[src/rtl/alu_pipe.sv]
// alu_pipe: two-stage Hack-style ALU with valid/ready handshake and an
// accumulator operand. S1 holds the accepted operation; S2 holds the result.
// Ports:
//   clk, rst            clock, async active-high reset
//   in_valid/in_ready   operation handshake (c, acc_en, x, y)
//   c[1:6]              zx, nx, zy, ny, f, no
//   acc_en              use accumulator in place of y
//   out_valid/out_ready result handshake (out, zr, ng, cy, ov)
module alu_pipe #(
  parameter int WIDTH = 16
) (
  input  logic             clk,
  input  logic             rst,
  input  logic             in_valid,
  output logic             in_ready,
  input  logic [1:6]       c,
  input  logic             acc_en,
  input  logic [WIDTH-1:0] x,
  input  logic [WIDTH-1:0] y,
  output logic             out_valid,
  input  logic             out_ready,
  output logic [WIDTH-1:0] out,
  output logic             zr,
  output logic             ng,
  output logic             cy,
  output logic             ov
);

  localparam int MSB = WIDTH - 1;

  logic             s1_valid_q;
  logic [1:6]       s1_c_q;
  logic             s1_acc_q;
  logic [WIDTH-1:0] s1_x_q;
  logic [WIDTH-1:0] s1_y_q;

  logic [WIDTH-1:0] acc_q;
  logic             out_valid_q;
  logic [WIDTH-1:0] out_q;
  logic             zr_q;
  logic             ng_q;
  logic             cy_q;
  logic             ov_q;

  logic             s2_free;
  logic             s2_load;
  logic             accept;

  logic [WIDTH-1:0] a;
  logic [WIDTH-1:0] b;
  logic [WIDTH-1:0] sum;
  logic             carry;
  logic [WIDTH-1:0] r;
  logic [WIDTH-1:0] out_d;
  logic             zr_d;
  logic             ng_d;
  logic             cy_d;
  logic             ov_d;

  // S2 can take a new result when it is empty or draining this cycle.
  assign s2_free  = !out_valid_q || out_ready;
  assign s2_load  = s1_valid_q && s2_free;
  assign in_ready = !s1_valid_q || s2_free;
  assign accept   = in_valid && in_ready;

  always_comb begin
    a = s1_c_q[1] ? '0 : s1_x_q;
    a = s1_c_q[2] ? ~a : a;
    // The accumulator already holds the previous result when the
    // dependent op sits in S1, so no forwarding path is needed.
    b = s1_acc_q ? acc_q : s1_y_q;
    b = s1_c_q[3] ? '0 : b;
    b = s1_c_q[4] ? ~b : b;
    {carry, sum} = {1'b0, a} + {1'b0, b};
    r     = s1_c_q[5] ? sum : (a & b);
    out_d = s1_c_q[6] ? ~r : r;
    zr_d  = (out_d == '0);
    ng_d  = out_d[MSB];
    // Flags describe the adder, so they ignore the final inversion.
    cy_d  = s1_c_q[5] & carry;
    ov_d  = s1_c_q[5] & (a[MSB] == b[MSB])
                      & (sum[MSB] != a[MSB]);
  end

  always_ff @(posedge clk or posedge rst) begin
    if (rst) begin
      s1_valid_q <= 1'b0;
      s1_c_q     <= '0;
      s1_acc_q   <= 1'b0;
      s1_x_q     <= '0;
      s1_y_q     <= '0;
    end else begin
      if (in_ready) s1_valid_q <= in_valid;
      if (accept) begin
        s1_c_q   <= c;
        s1_acc_q <= acc_en;
        s1_x_q   <= x;
        s1_y_q   <= y;
      end
    end
  end

  always_ff @(posedge clk or posedge rst) begin
    if (rst) begin
      out_valid_q <= 1'b0;
      out_q       <= '0;
      zr_q        <= 1'b0;
      ng_q        <= 1'b0;
      cy_q        <= 1'b0;
      ov_q        <= 1'b0;
      acc_q       <= '0;
    end else begin
      if (s2_free) out_valid_q <= s1_valid_q;
      if (s2_load) begin
        out_q <= out_d;
        zr_q  <= zr_d;
        ng_q  <= ng_d;
        cy_q  <= cy_d;
        ov_q  <= ov_d;
        acc_q <= out_d;
      end
    end
  end

  assign out_valid = out_valid_q;
  assign out       = out_q;
  assign zr        = zr_q;
  assign ng        = ng_q;
  assign cy        = cy_q;
  assign ov        = ov_q;

endmodule

[config.mk]
export PLATFORM = asap7
export DESIGN_NAME = alu_pipe
export DESIGN_NICKNAME = d
export VERILOG_FILES = /design/src/rtl/alu_pipe.sv
export SDC_FILE = /design/constraint.sdc
export NUM_CORES = 1
export LEC_CHECK = 0
export BUFFER_PORTS_ARGS = -buffer_cell BUFx3_ASAP7_75t_R
export CORE_MARGIN = 1
export CORE_UTILIZATION = 45
export CORNER = BC
export CTS_CLUSTER_SIZE = 12
export DETAILED_ROUTE_END_ITERATION = 10
export PLACE_DENSITY_LB_ADDON = 0.12
export REMOVE_ABC_BUFFERS = 1
export SLEW_MARGIN = 20
export SYNTH_ARGS = -nofsm -noshare
export SYNTH_HDL_FRONTEND = slang
export SYNTH_SLANG_ARGS = --single-unit
[constraint.sdc]
# times in ps, capacitances in fF
create_clock -name clk -period 370 [get_ports clk]
set_clock_uncertainty 15 [all_clocks]
set_input_delay 55.5 -clock clk [delete_from_list [all_inputs] [get_ports clk]]
set_output_delay 55.5 -clock clk [all_outputs]
set_load 3 [all_outputs]
* Word-level counts from Yosys, hierarchy flattened
Cells that the tools add are included.
Cells by class: bitwise logic cells 7, reductions and logical operators 7, equal/unequal tests 2, add/sub/neg operators 1, multiplexer cells 7
Operator list (number):
- 2-to-1 mux 16 bit | 7
- inverter 16 bit | 3
- adder 16 x 16 -> 17 bit | 1
- bitwise AND 16 bit | 1
- zero test 16 bit | 1
- bitwise AND 1 bit | 3
- logical AND 1 bit | 2
- zero test 1 bit | 2
- logical OR 1 bit | 2
- == test 1 bit | 1
- != test 1 bit | 1
Word-level totals: flip-flop bits (word level) 61, logic and storage cells 35

* Logic depth before layout (Yosys ltp)
Gate-level depths: netlist of the first run.
word-level depth 9, gate-level depth with buffers 16, depth with buffers taken out 15

* Least setup slack after synthesis of the first run
OpenSTA, ideal clock, no wires.
path type register to register, start point reg s1_acc_q, end point reg zr_q, in the netlist zr, arrival time 382.5 ps, clock period less this slack 412.4 ps, stages on the path, launching flop included 17, setup time 14.9 ps, setup slack -42.4 ps, path through DFFASRHQNx1 BUFx6f BUFx12f OA211x2 XNOR2x1 AND2x2 FAx1 INVx1 MAJx2 MAJx2 AND3x1 AO221x1 XNOR2x2 AND5x1 AND5x2 AND5x1 AO32x2
On the way: word-level cells in the longest chain between the ends 9, elaborated cells between the ends (all ways) 10, those cells by class 1 x add/sub; 5 x mux; 3 x bitwise; 1 x reduce/logical
RTL lines:
- start: declaration | line 33 | logic s1_acc_q;
- start signal: assignment | line 96 | s1_acc_q <= acc_en;
- 2-to-1 mux 16 bit (*) | line 71 | b = s1_acc_q ? acc_q : s1_y_q;
- 2-to-1 mux 16 bit (*) | line 72 | b = s1_c_q[3] ? '0 : b;
- inverter 16 bit | line 73 | b = s1_c_q[4] ? ~b : b;
- 2-to-1 mux 16 bit (*) | line 73
- adder 16 x 16 -> 17 bit or bitwise AND 16 bit (tied branches) | line 74, 75
- 2-to-1 mux 16 bit (*) | line 75 | r = s1_c_q[5] ? sum : (a & b);
- inverter 16 bit | line 76 | out_d = s1_c_q[6] ? ~r : r;
- 2-to-1 mux 16 bit (*) | line 76
- zero test 16 bit (*) | line 77 | zr_d = (out_d == '0);
- end signal: assignment | line 116 | zr_q <= zr_d;
- end: declaration | line 40 | logic zr_q;
Every way passes the cells marked *; elsewhere a longest branch is shown, timed or not. A chain may end at the register's enable or synchronous reset.

* Worst setup path after layout of the first run
Ends and elaborated chain as after synthesis.

==> metrics.md, run 1 <==
| Metric | Value |
|---|---|
| RSZ-0062 raised after global routing | `yes` |
| Leak Pwr | `52.6 nW` |
| DP Wirelength | `about 1.2 mm` |
| Sw Share | `0.406` |
| # fillers | `~860` |
| Die Y-Extent | `between 10 and 15 µm` |
| Logic pwr share | `0.709` |
| CTS Sinks | `60` |
| Vias/cell | `~6.5` |
| Initial Util | `0.462` |
| Clk buf depth | `2` |
| Die ar. | `between 200 and 250 µm²` |
| Setup CP Type | `reg2reg` |
| FMAX | `~2500 MHz` |
| CTS Root Cell | `BUFx4` |
| Switch Pwr | `approximately 0.75 mW` |
| CP required | `about 390 ps` |
| Mapped cell area | `between 70 and 80 µm²` |
| Largest net degree at the start of global routing | `61` |
| WL M2 | `552 µm` |
| Total gr overflow | `0` |
| Wire length on M3 | `roughly 820 µm` |
| H-tree Lvls | `3` |
| Total length of routed M4 wires | `99 µm` |
| Delay-heaviest family, CP | `simple AND/OR/NAND/NOR gates` |
| Synth Instances | `~550` |
| Row cnt | `46` |
| CP max FO | `7` |
| CTS buffer count | `9` |
| Setup Total Neg Slack | `-65.8 ps` |
| Gr usage total | `0.0882` |
| Worst Path Buf+Inv | `1` |
| DRC viols | `0` |
| Library cells used by synthesis | `43` |
| Synth warn | `1` |
| Final setup margin | `-24.3 ps` |
| Failing checks | `setup timing` |
| Vias in the first global route | `slightly above 5000` |
| Drt wl/cell | `between 1.5 and 2 µm` |
| Yosys top cell by area | `DFFASRHQNx1` |
| RePlAce Congestion | `roughly 0.55` |
| Worst VDD drop | `between 3 and 4 mV` |
| # diodes | `0` |
| Ports | `65` |
| Crit path arrival time | `just over 400 ps` |
| Fraction of layout cells with a size suffix above 1 | `0.476` |
| Worst-Margin Slew | `205 ps` |
| Clock-pin slew on the worst setup and hold paths | `roughly 19 ps` |
| Highest routed layer | `M5` |
| Detailed Route Iter0 Violations | `around 180` |
| Register area share after synthesis | `0.312` |
| Sequence of cells on the critical path | `BUFx3, NAND2x1, OA211x2, XOR2x2, AOI221x1, AO33x2, OR4x1, OR3x1, AND3x1, XNOR2x2, AND5x2, AND5x1, AO32x2` |
| Die width | `about 15 µm` |
| Endpoints failing setup | `5` |
| CTS tree | `done` |
| Mean Syn Cell Area | `0.133 µm²` |
| CP max stage delay | `~56 ps` |
| HP Class | `in2reg` |
| Layout area overhead | `21.6%` |
| Worst-Skew Late Latency | `about 48 ps` |
| Reg power frac | `0.185` |
| Synth Register Bits | `60` |
| DR pass1 iterations | `4` |
| Hold Vio Cnt, Final | `0` |
| Worst setup EP type | `register` |
| Drt total wl | `approximately 1.5 mm` |
| Post-layout minimum cycle time | `around 390 ps` |
| Critical path's slowest cell | `DFFASRHQNx1` |
| Commonest non-fill, non-tap cell in the layout | `BUFx3` |
| Max-Slew Margin vs Limit | `0.358` |
| Placed Cells incl. Taps | `just under 800` |
| Synth area leaders | `DFFASRHQNx1, XNOR2x2, NAND2x1` |
| Area share of the largest cell type after synthesis | `0.312` |
| Most frequent cells in the layout | `BUFx3, NAND2x1, DFFASRHQNx1, TIEHIx1, OA21x2` |
| Layout Nets | `approximately 760` |
| PortBufs | `64` |
| CP startpoint kind | `register` |
| Final-report max-slew violation count | `0` |
| Cell area after layout | `a little under 90 µm²` |
| Via Count | `around 5300` |
| Core Box Area | `between 150 and 200 µm²` |
| Place WS | `-24.1 ps` |
| Fin cells | `between 800 and 900` |
| PD cells | `between 20000 and 25000 mW/mm²` |
| Placed Area | `86.4 µm²` |
| Pint | `around 1.1 mW` |
| Fin crit share | `1.07` |
| ANT nets after route | `0` |
| Run status | `finished with violations` |
| First-pass GRT wire length | `around 2.4 mm` |
| Clock power share | `0.106` |
| Maxcap violations | `0` |
[Yosys cell counts]
| library cell | count |
|---|---|
| AND2x2 | 34 |
| AND3x1 | 14 |
| AND4x1 | 1 |
| AND5x1 | 4 |
| AND5x2 | 1 |
| AO211x2 | 2 |
| AO21x1 | 33 |
| AO221x1 | 6 |
| AO22x1 | 3 |
| AO31x2 | 2 |
| AO32x1 | 2 |
| AO32x2 | 1 |
| AO33x2 | 1 |
| AOI211x1 | 4 |
| AOI21x1 | 9 |
| AOI221x1 | 1 |
| AOI22x1 | 2 |
| BUFx12f | 1 |
| BUFx2 | 29 |
| BUFx3 | 1 |
| BUFx6f | 1 |
| DFFASRHQNx1 | 60 |
| FAx1 | 1 |
| INVx1 | 53 |
| MAJx2 | 9 |
| NAND2x1 | 74 |
| NAND3x1 | 4 |
| NOR2x1 | 14 |
| NOR3x1 | 1 |
| OA211x2 | 23 |
| OA21x2 | 53 |
| OA22x2 | 1 |
| OAI21x1 | 7 |
| OAI22x1 | 2 |
| OR2x2 | 10 |
| OR3x1 | 13 |
| OR4x1 | 4 |
| OR5x1 | 2 |
| TIEHIx1 | 1 |
| XNOR2x1 | 4 |
| XNOR2x2 | 52 |
| XOR2x1 | 1 |
| XOR2x2 | 7 |
[layer usage]
| metal | up-vias | global-route usage |
|---|---|---|
| M7 | - | 0 |
| M6 | 0 | 0 |
| M5 | 0 | 0.0270 |
| M4 | 50 | 0.0235 |
| M3 | 205 | 0.194 |
| M2 | 2909 | 0.182 |
| M1 | 2106 | - |
[power groups by stage]
stage	combinational (mW)	clock (mW)	sequential (mW)
after floorplan	0.949	0	0.364
after global routing	1.35	0.204	0.343
after CTS	1.30	0.198	0.340
after global placement	1.29	0	0.346
after detailed placement	1.29	0	0.346
final	1.30	0.195	0.340
[state kept, by name (all words and copies together) (netlist names)]
register and flops:
out 16, s1_x_q 16, s1_y_q 16, s1_c_q 6
cy 1, out_valid 1, ov 1, s1_acc_q 1
s1_valid_q 1, zr 1
[final timing paths]
path	endpoint	depth (start not counted)	slack, ps	from
min reg2reg	cy$_DFFE_PP0P_	1	24	cy$_DFFE_PP0P_
min in group asynchronous	s1_y_q[4]$_DFFE_PP0P_	2	35	rst
max reg2reg	zr$_DFFE_PP0P_	13	-24	s1_acc_q$_DFFE_PP0P_
max in group asynchronous	s1_valid_q$_DFFE_PP0P_	2	263	rst
max	zr$_DFFE_PP0P_	13	-24	s1_acc_q$_DFFE_PP0P_
min	s1_y_q[14]$_DFFE_PP0P_	2	3	y[14]
[worst reg2reg max path, stage delays in order (launching register included)]
cell         delay [ps]
DFFASRHQNx1          56
BUFx3                25
NAND2x1               7
OA211x2              30
XOR2x2               29
AOI221x1             13
AO33x2               32
OR4x1                35
OR3x1                25
AND3x1               14
XNOR2x2              22
AND5x2               28
AND5x1               30
AO32x2               21
[cell type report]
type,count,area (µm²),area share
Inverter,53,2.33,0.0263
Clock buffer,10,1.15,0.0130
Multi-Input combinational cell,402,45.4,0.512
Tie cell,60,2.62,0.0296
Clock inverter,6,0.539,0.00609
Timing Repair Buffer,126,11.1,0.125
Tap cell,92,2.68,0.0303
Sequential cell,60,22.7,0.257
[kinds of logic (layout without fill, tap and decap cells)]
family                   Yosys count  in the layout  synth area share
AND/OR/NAND/NOR                  176            176             0.223
AO/OA/AOI/OAI                    152            152             0.236
buffers and inverters             85            195            0.0677
XOR/XNOR                          64             64             0.142
flip-flops                        60             60             0.312
adder cells (fa/ha/maj)           10             10            0.0190
other                              1             60          0.000600
[per-stage QoR]
step / hold slack (ps) / power (mW) / util
3_3_place_gp: 23.3 / 1.63 / 0.548
4_1_cts: 1.44 / 1.84 / 0.560
5_1_grt: 0.309 / 1.90 / 0.562
3_5_place_dp: 23.2 / 1.64 / 0.548
2_1_floorplan: 21.9 / 1.31 / -
6_report: 3.38 / 1.84 / 0.562
[what timing repair did]
| action | 4_1_cts | 5_1_grt |
|---|---|---|
| gates resized for setup | 0 | 1 |
| setup buffers | 2 | 0 |
| endpoints found under the setup margin | 5 | 6 |
| hold buffers | 1 | 1 |
| endpoints found under the hold margin | 1 | 1 |
| pin swaps | 13 | 3 |
Power figures use the tool's default switching activity.
==> run 2, diff against run 1 <==
clock period = 458 ps   (was 370 ps; I/O delays follow)
==> run 2 against run 1 <==
Against the previous run: the run now ends clean; worst hold slack improved by 7.5 ps; sequential share of layout area up 1.5 points; setup slack gained 61 ps; wire length shrank 3.2%; clock power decreased by 20%; combinational power decreased by 30%; first-iteration DRC count shrank 35%; total power shrank 27%.
==> metrics.md, run 2 (same netlist as run 1, synthesis figures left out) <==
| Metric | Value |
|---|---|
| Row cnt | `between 40 and 50` |
| Total length of routed M4 wires | `78 µm` |
| Die width | `about 15 µm` |
| Initial Util | `0.462` |
| Vias/cell | `~6.8` |
| CP max FO | `6` |
| CP required | `roughly 480 ps` |
| H-tree Lvls | `3` |
| DP Wirelength | `roughly 1.1 mm` |
| Drt wl/cell | `1.94 µm` |
| Maxcap violations | `0` |
| Hold Vio Cnt, Final | `0` |
| # fillers | `872` |
| Clock-pin slew on the worst setup and hold paths | `18 ps` |
| Worst setup EP type | `register` |
| Setup Total Neg Slack | `0 ps` |
| Area of the multi-input gates | `about 45 µm²` |
| Core Box Area | `158 µm²` |
| Post-layout minimum cycle time | `around 420 ps` |
| Crit path arrival time | `~440 ps` |
| Detailed Route Iter0 Violations | `115` |
| WL M2 | `about 550 µm` |
| Vias in the first global route | `4930` |
| Setup repair bufs after CTS | `0` |
| Total gr overflow | `0` |
| CTS Sinks | `60` |
| Commonest non-fill, non-tap cell in the layout | `BUFx3` |
| Worst-Skew Late Latency | `between 40 and 50 ps` |
| Place WS | `approximately 41 ps` |
| CTS resizes | `0` |
| DR pass1 iterations | `4` |
| Run status | `completed` |
| First-pass GRT wire length | `2.35 mm` |
| Wire length on M3 | `781 µm` |
| ANT nets after route | `0` |
| # diodes | `0` |
| Highest routed layer | `M5` |
| CP startpoint kind | `register` |
| CTS buffer count | `9` |
| Die ar. | `between 200 and 250 µm²` |
| Fraction of layout cells with a size suffix above 1 | `0.433` |
| Die Y-Extent | `between 10 and 15 µm` |
| Leak Pwr | `between 40 and 50 nW` |
| Endpoints failing setup | `0` |
| CTS tree | `done` |
| Most frequent cells in the layout | `BUFx3, NAND2x1, DFFASRHQNx1, TIEHIx1, OA21x2` |
| PortBufs | `64` |
| DRC viols | `0` |
| FF+latch area | `around 23 µm²` |
| HP Class | `in2reg` |
| Layout Nets | `about 710` |
| Drt total wl | `between 1 and 1.5 mm` |
| Clk buf depth | `2` |
| RePlAce Congestion | `between 0.5 and 0.6` |
| Via Count | `approximately 5100` |
| Ports | `between 60 and 70` |
| CTS Root Cell | `BUFx4` |
| Worst VDD drop | `just under 3 mV` |
| Final-report max-slew violation count | `0` |
| Max-Slew Margin vs Limit | `0.318` |
| Layout area overhead | `15.0%` |
| Final setup margin | `36.9 ps` |
| Cts hold-fix bufs | `0` |
| FMAX | `about 2400 MHz` |
| Fin crit share | `0.920` |
| Worst-Margin Slew | `about 220 ps` |
| Largest net degree at the start of global routing | `61` |
| Gr usage total | `0.0865` |
| Setup CP Type | `reg2reg` |
| RSZ-0062 raised after global routing | `no` |
| PD cells | `between 15000 and 20000 mW/mm²` |
==> run 2: changes by cell type in the layout (fill, tap and decap cells not counted) <==
cell,delta
BUFx3,-47
INVx4,-3
BUFx6f,-2
AND5x1,+1
AND5x2,-1
BUFx2,-1
BUFx8,+1
INVx3,+1
INVx5,-1
==> run 2: through the flow <==
| stage | power, mW | cell area, µm² | hold WS [ps] | instances | util |
|---|---|---|---|---|---|
| 6_report | 1.35 | 83.8 | 10.8 | 757 | 0.532 |
| 5_1_grt | 1.40 | 83.8 | 8.01 | 757 | 0.532 |
| 4_1_cts | 1.35 | 83.8 | 9.59 | 757 | 0.532 |
| 3_5_place_dp | 1.20 | 82.1 | 23.4 | 742 | 0.521 |
| 3_3_place_gp | 1.19 | 82.1 | 23.3 | 742 | 0.521 |
| 2_1_floorplan | 1.06 | 72.8 | 21.9 | 575 | - |
==> run 2: path summary, 6_finish.rpt <==
kind	slack, ps	endpoint	cells after the start	startpoint
max	37	zr$_DFFE_PP0P_	15	s1_acc_q$_DFFE_PP0P_
min	11	out_valid$_DFFE_PP0P_	2	out_ready
max reg2reg	37	zr$_DFFE_PP0P_	15	s1_acc_q$_DFFE_PP0P_
min reg2reg	23	out[14]$_DFFE_PP0P_	1	out[14]$_DFFE_PP0P_
max in group asynchronous	333	ov$_DFFE_PP0P_	2	rst
min in group asynchronous	41	s1_y_q[4]$_DFFE_PP0P_	2	rst
==> run 2: cell type report <==
| type | instances | area share |
|---|---|---|
| inverter | 53 | 0.0278 |
| multi-input combinational | 402 | 0.539 |
| clock inverter | 3 | 0.00296 |
| sequential | 60 | 0.271 |
| tap | 92 | 0.0320 |
| timing repair buffer | 75 | 0.0783 |
| clock buffer | 12 | 0.0167 |
| tie | 60 | 0.0313 |
==> run 2: per-layer routing <==
layer  global-route usage  vias to the layer above
M1                      -                     2002
M2                  0.177                     2837
M3                  0.188                      210
M4                 0.0217                       62
M5                 0.0320                        0
M6                      0                        0
M7                      0                        -
==> run 2: worst max-delay path, stage by stage, from the launching register on <==
cell and delay [ps]:
DFFASRHQNx1 57, NAND2x1 9, OA211x2 28, XNOR2x1 21, AND2x2 20, FAx1 31, INVx1 10, MAJx2 21
MAJx2 24, AND3x1 14, AO221x1 22, XNOR2x2 22, AND5x1 32, AND5x2 29, AND5x1 30, AO32x2 21
==> run 2: where the power goes <==
part	switching (mW)	leakage [nW]	internal, mW
sequential	0.0293	7.30	0.247
combinational	0.456	40.3	0.460
clock	0.0781	1.29	0.0778
total	0.563	48.9	0.785
==> run 3, diff against run 2 <==
REMOVE_ABC_BUFFERS = not set   (was 1)
==> run 3 against run 2 <==
Against the previous run: setup slack got worse by 5.6 ps; sequential cell count did not move; largest power group unchanged; via count rose by 1.4%; die area did not move; core utilization fell by 0.15 points; critical path type unchanged; total power barely moved.
==> metrics.md, run 3 (same netlist as run 1, synthesis figures left out) <==
| Metric | Value |
|---|---|
| Vias/cell | `approximately 6.9` |
| DR pass1 iterations | `4` |
| CTS buffer count | `9` |
| ANT nets after route | `0` |
| CTS tree | `done` |
| Via Count | `a little over 5000` |
| RSZ-0062 raised after global routing | `no` |
| Die Y-Extent | `14.7 µm` |
| Setup repair bufs after CTS | `0` |
| Reg power frac | `0.206` |
| Critical path's slowest cell | `DFFASRHQNx1` |
| FF+latch area | `22.7 µm²` |
| Fraction of layout cells with a size suffix above 1 | `0.430` |
| Cts hold-fix bufs | `0` |
| CP max FO | `27` |
| PD cells | `16100 mW/mm²` |
| Setup Total Neg Slack | `0 ps` |
| Max-Slew Margin vs Limit | `0.379` |
| Core Box Area | `158 µm²` |
| Reg2Reg Setup Slack | `about 31 ps` |
| Gr usage total | `0.0873` |
| CP startpoint kind | `register` |
| Final-report max-slew violation count | `0` |
| Pint | `0.784 mW` |
| Clock power share | `0.115` |
| Logic pwr share | `0.679` |
| First-pass GRT wire length | `between 2 and 2.5 mm` |
| Die ar. | `217 µm²` |
| Sw Share | `0.419` |
| Drt total wl | `between 1 and 1.5 mm` |
| Leak Pwr | `approximately 49 nW` |
| Sequence of cells on the critical path | `BUFx3, NAND2x1, OA211x2, XOR2x2, AOI221x1, AO33x2, OR4x1, AO31x2, AOI211x1, XNOR2x2, AND5x2, AND5x1, AO32x2` |
| CP required | `~480 ps` |
| Worst-Margin Slew | `between 150 and 200 ps` |
| Clock-pin slew on the worst setup and hold paths | `~16 ps` |
| # fillers | `between 800 and 900` |
| H-tree Lvls | `3` |
| Worst VDD drop | `~3 mV` |
| Endpoints failing setup | `0` |
| Commonest non-fill, non-tap cell in the layout | `NAND2x1` |
| Fin crit share | `0.932` |
| Setup CP Type | `reg2reg` |
| Area of the multi-input gates | `between 40 and 50 µm²` |
| Layout area overhead | `14.7%` |
| Drt wl/cell | `between 1.5 and 2 µm` |
| Crit path arrival time | `roughly 440 ps` |
| RePlAce Congestion | `about 0.54` |
| FMAX | `between 2000 and 2500 MHz` |
| CP max stage delay | `about 60 ps` |
| Post-layout minimum cycle time | `approximately 430 ps` |
| Total gr overflow | `0` |
| Largest net degree at the start of global routing | `around 60` |
| CTS Sinks | `60` |
| Run status | `completed` |
| Delay-heaviest family, CP | `compound AO/OA/AOI/OAI gates` |
| CTS resizes | `0` |
| PortBufs | `64` |
| Hold Vio Cnt, Final | `0` |
| DP Wirelength | `1.15 mm` |
| Vias in the first global route | `between 4000 and 5000` |
| Layout Nets | `703` |
| Switch Pwr | `approximately 0.56 mW` |
| WP depth | `13` |
| Clk buf depth | `2` |
| Worst-Skew Late Latency | `47 ps` |
| Die width | `~15 µm` |
| Initial Util | `0.462` |
| Detailed Route Iter0 Violations | `between 100 and 150` |
| Row cnt | `46` |
| Final total power | `around 1.3 mW` |
| Worst hold stages | `2` |
| DRC viols | `0` |
| HP Class | `in2reg` |
| Worst Path Buf+Inv | `1` |
| R2R depth | `13` |
| Maxcap violations | `0` |
| Most frequent cells in the layout | `NAND2x1, BUFx3, DFFASRHQNx1, TIEHIx1, OA21x2` |
| # diodes | `0` |
| Ports | `between 60 and 70` |
| Hold WS | `12.8 ps` |
| CTS Root Cell | `BUFx4` |
| Worst setup EP type | `register` |
-- run 3: per-stage QoR --
step	utilization	setup WS (ps)	instances	cell area, µm²
final	0.530	31.2	755	83.5
after global routing	0.530	21.3	755	83.5
after CTS	0.530	31.6	755	83.5
after detailed placement	0.520	35.2	740	81.9
after global placement	0.520	38.5	740	81.9
after floorplan	-	45.6	607	75.4
-- run 3: path summary, 6_finish.rpt --
kind,startpoint,to
worst max-delay path,s1_acc_q$_DFFE_PP0P_,zr$_DFFE_PP0P_
worst min-delay path,out_ready,out_valid$_DFFE_PP0P_
worst max register to register,s1_acc_q$_DFFE_PP0P_,zr$_DFFE_PP0P_
worst min register to register,out[14]$_DFFE_PP0P_,out[14]$_DFFE_PP0P_
max in group asynchronous,rst,out[0]$_DFFE_PP0P_
min in group asynchronous,rst,s1_x_q[13]$_DFFE_PP0P_
-- run 3: routing by layer --
layer | wire length, µm | up-vias | GRT usage
M7 | 0 | - | 0
M6 | 0 | 0 | 0
M5 | 46 | 0 | 0.0268
M4 | 132 | 49 | 0.0243
M3 | 654 | 273 | 0.152
M2 | 662 | 2863 | 0.228
M1 | - | 2000 | -
-- run 3: power groups by stage --
stage | Sequential (mW) | Clock, mW | Combinational, mW
2_1_floorplan | 0.275 | 0 | 0.799
3_3_place_gp | 0.282 | 0 | 0.911
3_5_place_dp | 0.282 | 0 | 0.914
4_1_cts | 0.278 | 0.159 | 0.916
5_1_grt | 0.280 | 0.165 | 0.955
6_report | 0.278 | 0.156 | 0.916
-- run 3: cell type report --
class,instances,area share
clock inverter,3,0.00297
inverter,53,0.0279
tie,60,0.0314
tap,92,0.0321
multi-input combinational,402,0.540
clock buffer,12,0.0168
sequential,60,0.272
timing repair buffer,73,0.0764
